File: config.mk
export PLATFORM = asap7
export DESIGN_NAME = serial_twos_receiver
export DESIGN_NICKNAME = d
export VERILOG_FILES = /design/src/rtl/serial_twos_receiver_pkg.sv /design/src/rtl/serial_twos_receiver_negate_cell.sv /design/src/rtl/serial_twos_receiver.sv
export SDC_FILE = /design/constraint.sdc
export NUM_CORES = 1
export LEC_CHECK = 0
export BUFFER_PORTS_ARGS = -buffer_cell BUFx2_ASAP7_75t_R
export CAP_MARGIN = 30
export CORE_UTILIZATION = 55
export CORNER = WC
export CTS_BUF_LIST = BUFx16f_ASAP7_75t_R
export CTS_CLUSTER_DIAMETER = 25
export DETAILED_ROUTE_END_ITERATION = 7
export PLACE_DENSITY_LB_ADDON = 0.15
export SYNTH_ARGS = -nofsm -noshare
export SYNTH_HDL_FRONTEND = slang
export SYNTH_HIERARCHICAL = 1
export SYNTH_MINIMUM_KEEP_SIZE = 0
export SYNTH_SLANG_ARGS = --single-unit
File: constraint.sdc
# times in ps, capacitances in fF
create_clock -name clk -period 830 [get_ports clk]
set_input_delay 0 -clock clk [delete_from_list [all_inputs] [get_ports clk]]
set_output_delay 0 -clock clk [all_outputs]
set_load 1 [all_outputs]
File: src/rtl/serial_twos_receiver_pkg.sv
// Shared types and sizing helpers for the serial two's complement receiver.
package serial_twos_receiver_pkg;

    typedef enum logic [1:0] {
        IDLE  = 2'd0,
        SHIFT = 2'd1,
        HOLD  = 2'd2
    } state_t;

    // Counter must hold values 0..width inclusive.
    function automatic int cnt_width(input int width);
        return $clog2(width + 1);
    endfunction

endpackage

File: src/rtl/serial_twos_receiver_negate_cell.sv
// Bit-serial invert-plus-carry negation cell; carry flop presets to 1 at frame start.
module serial_negate_cell (
    input  logic clk,
    input  logic rst_n,
    input  logic preset,
    input  logic en,
    input  logic neg,
    input  logic b,
    output logic r
);

    logic r_carry;

    always_ff @(posedge clk or negedge rst_n) begin
        if (!rst_n) begin
            r_carry <= 1'b1;
        end else if (preset) begin
            r_carry <= 1'b1;
        end else if (en && neg) begin
            r_carry <= ~b & r_carry;
        end
    end

    assign r = neg ? (~b ^ r_carry) : b;

endmodule

File: src/rtl/serial_twos_receiver.sv
// LSB-first serial receiver with optional on-the-fly negation and a valid/ready
// parallel output; flags the unnegatable most-negative input via ovf.
module serial_twos_receiver
    import serial_twos_receiver_pkg::*;
#(
    parameter int WIDTH = 4
) (
    input  logic             clk,
    input  logic             rst_n,
    input  logic             start,
    input  logic             neg,
    input  logic             sin,
    input  logic             sin_valid,
    output logic             busy,
    output logic [WIDTH-1:0] out_word,
    output logic             out_valid,
    input  logic             out_ready,
    output logic             ovf
);

    localparam int CW = cnt_width(WIDTH);
    localparam logic [CW-1:0] LAST_CNT = CW'(WIDTH - 1);

    state_t           r_state;
    state_t           w_next;
    logic             r_neg;
    logic [CW-1:0]    r_cnt;
    logic [WIDTH-1:0] r_sreg;
    logic             r_valid;
    logic             r_busy;
    logic             r_ovf;

    logic             w_accept_start;
    logic             w_shift;
    logic             w_last;
    logic             w_bit_r;

    always_comb begin
        w_next         = r_state;
        w_accept_start = 1'b0;
        w_shift        = 1'b0;
        w_last         = 1'b0;
        case (r_state)
            IDLE: begin
                if (start) begin
                    w_accept_start = 1'b1;
                    w_next         = SHIFT;
                end
            end
            SHIFT: begin
                w_shift = sin_valid;
                w_last  = sin_valid && (r_cnt == LAST_CNT);
                if (w_last) begin
                    w_next = HOLD;
                end
            end
            HOLD: begin
                // Handshake cycle doubles as the start slot for a back-to-back frame.
                if (out_ready) begin
                    if (start) begin
                        w_accept_start = 1'b1;
                        w_next         = SHIFT;
                    end else begin
                        w_next = IDLE;
                    end
                end
            end
            default: w_next = IDLE;
        endcase
    end

    serial_negate_cell u_negate_cell (
        .clk    (clk),
        .rst_n  (rst_n),
        .preset (w_accept_start),
        .en     (w_shift),
        .neg    (r_neg),
        .b      (sin),
        .r      (w_bit_r)
    );

    always_ff @(posedge clk or negedge rst_n) begin
        if (!rst_n) begin
            r_state <= IDLE;
            r_neg   <= 1'b0;
            r_cnt   <= '0;
            r_sreg  <= '0;
            r_valid <= 1'b0;
            r_busy  <= 1'b0;
            r_ovf   <= 1'b0;
        end else begin
            r_state <= w_next;
            r_busy  <= (w_next == SHIFT);
            r_valid <= (w_next == HOLD);
            if (w_accept_start) begin
                r_neg  <= neg;
                r_cnt  <= '0;
                r_sreg <= '0;
                r_ovf  <= 1'b0;
            end else if (w_shift) begin
                r_sreg <= {w_bit_r, r_sreg[WIDTH-1:1]};
                r_cnt  <= r_cnt + CW'(1);
                if (w_last) begin
                    r_ovf <= r_neg & sin & w_bit_r;
                end
            end
        end
    end

    assign busy      = r_busy;
    assign out_word  = r_sreg;
    assign out_valid = r_valid;
    assign ovf       = r_ovf;

endmodule

==> results.ini <==
[drt]
firstDrtPassIters = 2
drt_iter0_markers = 15
wl_m3_microns = 78
antenna_left = 0
routed_via_density = 5.37
wirelength_microns = 153
dr_wl_m4_microns = 20
drt_drc_violations_left = 0
vias = 618
m2_length_microns = 50
wire_per_inst_microns = 1.33

[cts]
cts.sinks = 12
clk_path_buf_depth = 2
postCtsSetupBuffers = 0
cts_made_buffers = 3
insertion_delay_ps = 48
ctsHtreeMaxLevel = 1
tritoncts = done
cts_root_buffer = BUFx16f
path_clk_slew_ps = 12

[global_routing]
grt_max_degree = 13
grt_pass1_vias = 592
overflow = 0
grt_usage_pct = 5.84
grt_pass1_wl_microns = 257

[critical_path]
crit_path_start_kind = register
critPathKind = register to register
worstReg2RegStart = r_state[1]
slowest_stage = DFFASRHQNx1
crit_path_max_fanout = 7
rr_worst_depth = 4
crit_arrival_ps = 376
path_cells = INVx3, OR3x1, NAND2x1, OAI22x1
rrSetupSlack_ps = 465
crit_required_ps = 840
max_stage_delay_ps = 108
rr_endpoint = out_word[1]
crit_path_end_kind = register

[floorplanning]
die_area_sq_um = 36.9
num_io_pins = 14
die_w_microns = 6.08
core_area_sq_um = 15.3
start_util_pct = 59.7
core.rowCount = 14
dieHeight_microns = 6.08

[synth]
synthDominantAreaCellType = DFFASRHQNx1
ys_warn_count = 33
ys_types = 24
synth.yosys.seq_area_share_pct = 49.8
ys_ff_latch = 12
synthCells = 61
post-synth-top-area-fraction_pct = 49.8
syn_area_sq_um = 9.14
synthTopCellsByArea = DFFASRHQNx1 50%, OAI22x1 6.4%, INVx1 5.3%
syn_area_per_cell_sq_um = 0.150

[sta]
worst_pin_slew_ps = 177
finalSetupViolCount = 0
max_slew_margin_pct = 44.7
hold_viol = 0
min_period_ps = 365
rsz0062_at_grt = false
tns_ps = 0
maxSlewViolCount = 0
max_freq_mhz = 2740
finalCritPeriodShare_pct = 44.0
skew_ps = 1.22

[final_layout]
fin_cells = 115
area_delta_synth_final_pct = 33.0
nets = 96
num-fill-cells = 76
num_antenna_cells = 0
final_core_util_pct = 79.4
multi_input_area_sq_um = 3.31
drive_above_1_share_pct = 33.3
seq_area_sq_um = 4.55

[placement]
numPortBuffers = 13
gp_congestion = 0.527
post-dp-hpwl_microns = 113
post-place-cells = 109

[outcome]
outcome = completed

[flow_run]
max_cap_violations = 0

[min_path]
worstHoldEndpoint = out_word[3]
min_from = sin
hold_path.class = primary input to register
hold_depth = 4

[power]
leakagePower_nw = 124
power_density_nw_per_um2 = 6270
vdd_ir_drop_max_mv = 2.63

synthesized netlist by cell type:
| cell | instances |
|---|---|
| OA21x2 | 1 |
| INVx8 | 1 |
| AO32x1 | 1 |
| DFFASRHQNx1 | 12 |
| BUFx6f | 2 |
| AND3x1 | 3 |
| AND2x2 | 1 |
| AO21x1 | 1 |
| AOI21x1 | 1 |
| NAND2x1 | 4 |
| NOR2x2 | 1 |
| INVx2 | 1 |
| OAI22x1 | 4 |
| INVx3 | 2 |
| TIEHIx1 | 2 |
| OA211x2 | 1 |
| AND4x2 | 1 |
| AND2x4 | 1 |
| AND5x1 | 1 |
| INVx1 | 11 |
| OR3x1 | 3 |
| XNOR2x1 | 2 |
| BUFx2 | 1 |
| OAI21x1 | 3 |
final cells by class:
class | instances | share of cell area, %
well taps | 28 | 6.71
inverters | 15 | 6.83
clock buffers | 3 | 7.91
repair buffers | 16 | 9.59
multi-input cells | 29 | 27.2
flip-flops and latches | 12 | 37.4
tie cells | 12 | 4.32
sequential cells by signal, indices dropped and copies added, names as in the netlist:
register / count
r_state: 1
ovf: 1
u_negate_cell/r_carry: 1
out_word: 4
busy: 1
r_neg: 1
r_cnt: 3
how the worst max path moves through the flow:
| stage | startpoint | endpoint | slack [ps] | cells after the start |
|---|---|---|---|---|
| 6_report | r_state[1] | out_word[1] | 465 | 4 |
| 5_1_grt | r_state[1] | out_word[0] | 458 | 4 |
| 4_1_cts | r_state[1] | out_word[1] | 470 | 4 |
| 3_5_place_dp | r_state[1] | out_word[1] | 472 | 4 |
| 3_3_place_gp | r_state[1] | out_word[1] | 480 | 4 |
| 2_1_floorplan | r_cnt[0] | ovf | 498 | 4 |
where the power goes:
part           total, mW  internal [mW]  switching, mW
sequential        0.0265         0.0199        0.00656
combinational     0.0246         0.0122         0.0123
clock             0.0252         0.0195        0.00569
total             0.0762         0.0515         0.0246
layer usage:
metal / part of all wire [%] / global-route usage (%)
M7: 0 / 0
M2: 33 / 11.8
M3: 51 / 11.7
M4: 13 / 3.31
M6: 0 / 0
M5: 2.6 / 1.94
cells by family after synthesis:
logic type	count (synthesis)	synth area share (%)
AO/OA/AOI/OAI	12	16.1
XOR/XNOR	2	3.83
buffers and inverters	18	13.1
flip-flops	12	49.8
other	2	0.957
AND/OR/NAND/NOR	15	16.3
worst max-delay path: cells and delay by family (launching register included):
| kind | cells | cell delay [ps] |
|---|---|---|
| buffers and inverters | 1 | 24 |
| AND/OR/NAND/NOR | 2 | 161 |
| flip-flops | 1 | 108 |
| AO/OA/AOI/OAI | 1 | 32 |
through the flow:
step	hold WS, ps	setup WS (ps)	instance area (sq um)	power [mW]
after floorplan	-42.8	498	9.58	0.0466
after global placement	11.7	480	11.0	0.0502
after detailed placement	12.5	472	11.0	0.0507
after CTS	0.532	470	12.2	0.0762
after global routing	4.14	458	12.2	0.0785
final	0.0547	465	12.2	0.0762
repair_timing:
item | 4_1_cts | 5_1_grt
gates resized for setup | 0 | 0
hold buffers | 3 | 0
hold endpoints to repair | 13 | 0
placed cells by master, fill, tap and decap left out, drive strengths merged:
| cell type | n |
|---|---|
| BUF | 19 |
| INV | 15 |
| DFFASRHQN | 12 |
| TIEHI | 12 |
| NAND2 | 4 |
| OAI22 | 4 |
| AND3 | 3 |
| OR3 | 3 |
| OAI21 | 3 |
| XNOR2 | 2 |
| AND2 | 2 |
| OA211 | 1 |
| NOR2 | 1 |
| AND4 | 1 |
| AO32 | 1 |
| AND5 | 1 |
| AOI21 | 1 |
| OA21 | 1 |
| AO21 | 1 |
Note: power is estimated with default switching activity, not from simulation.
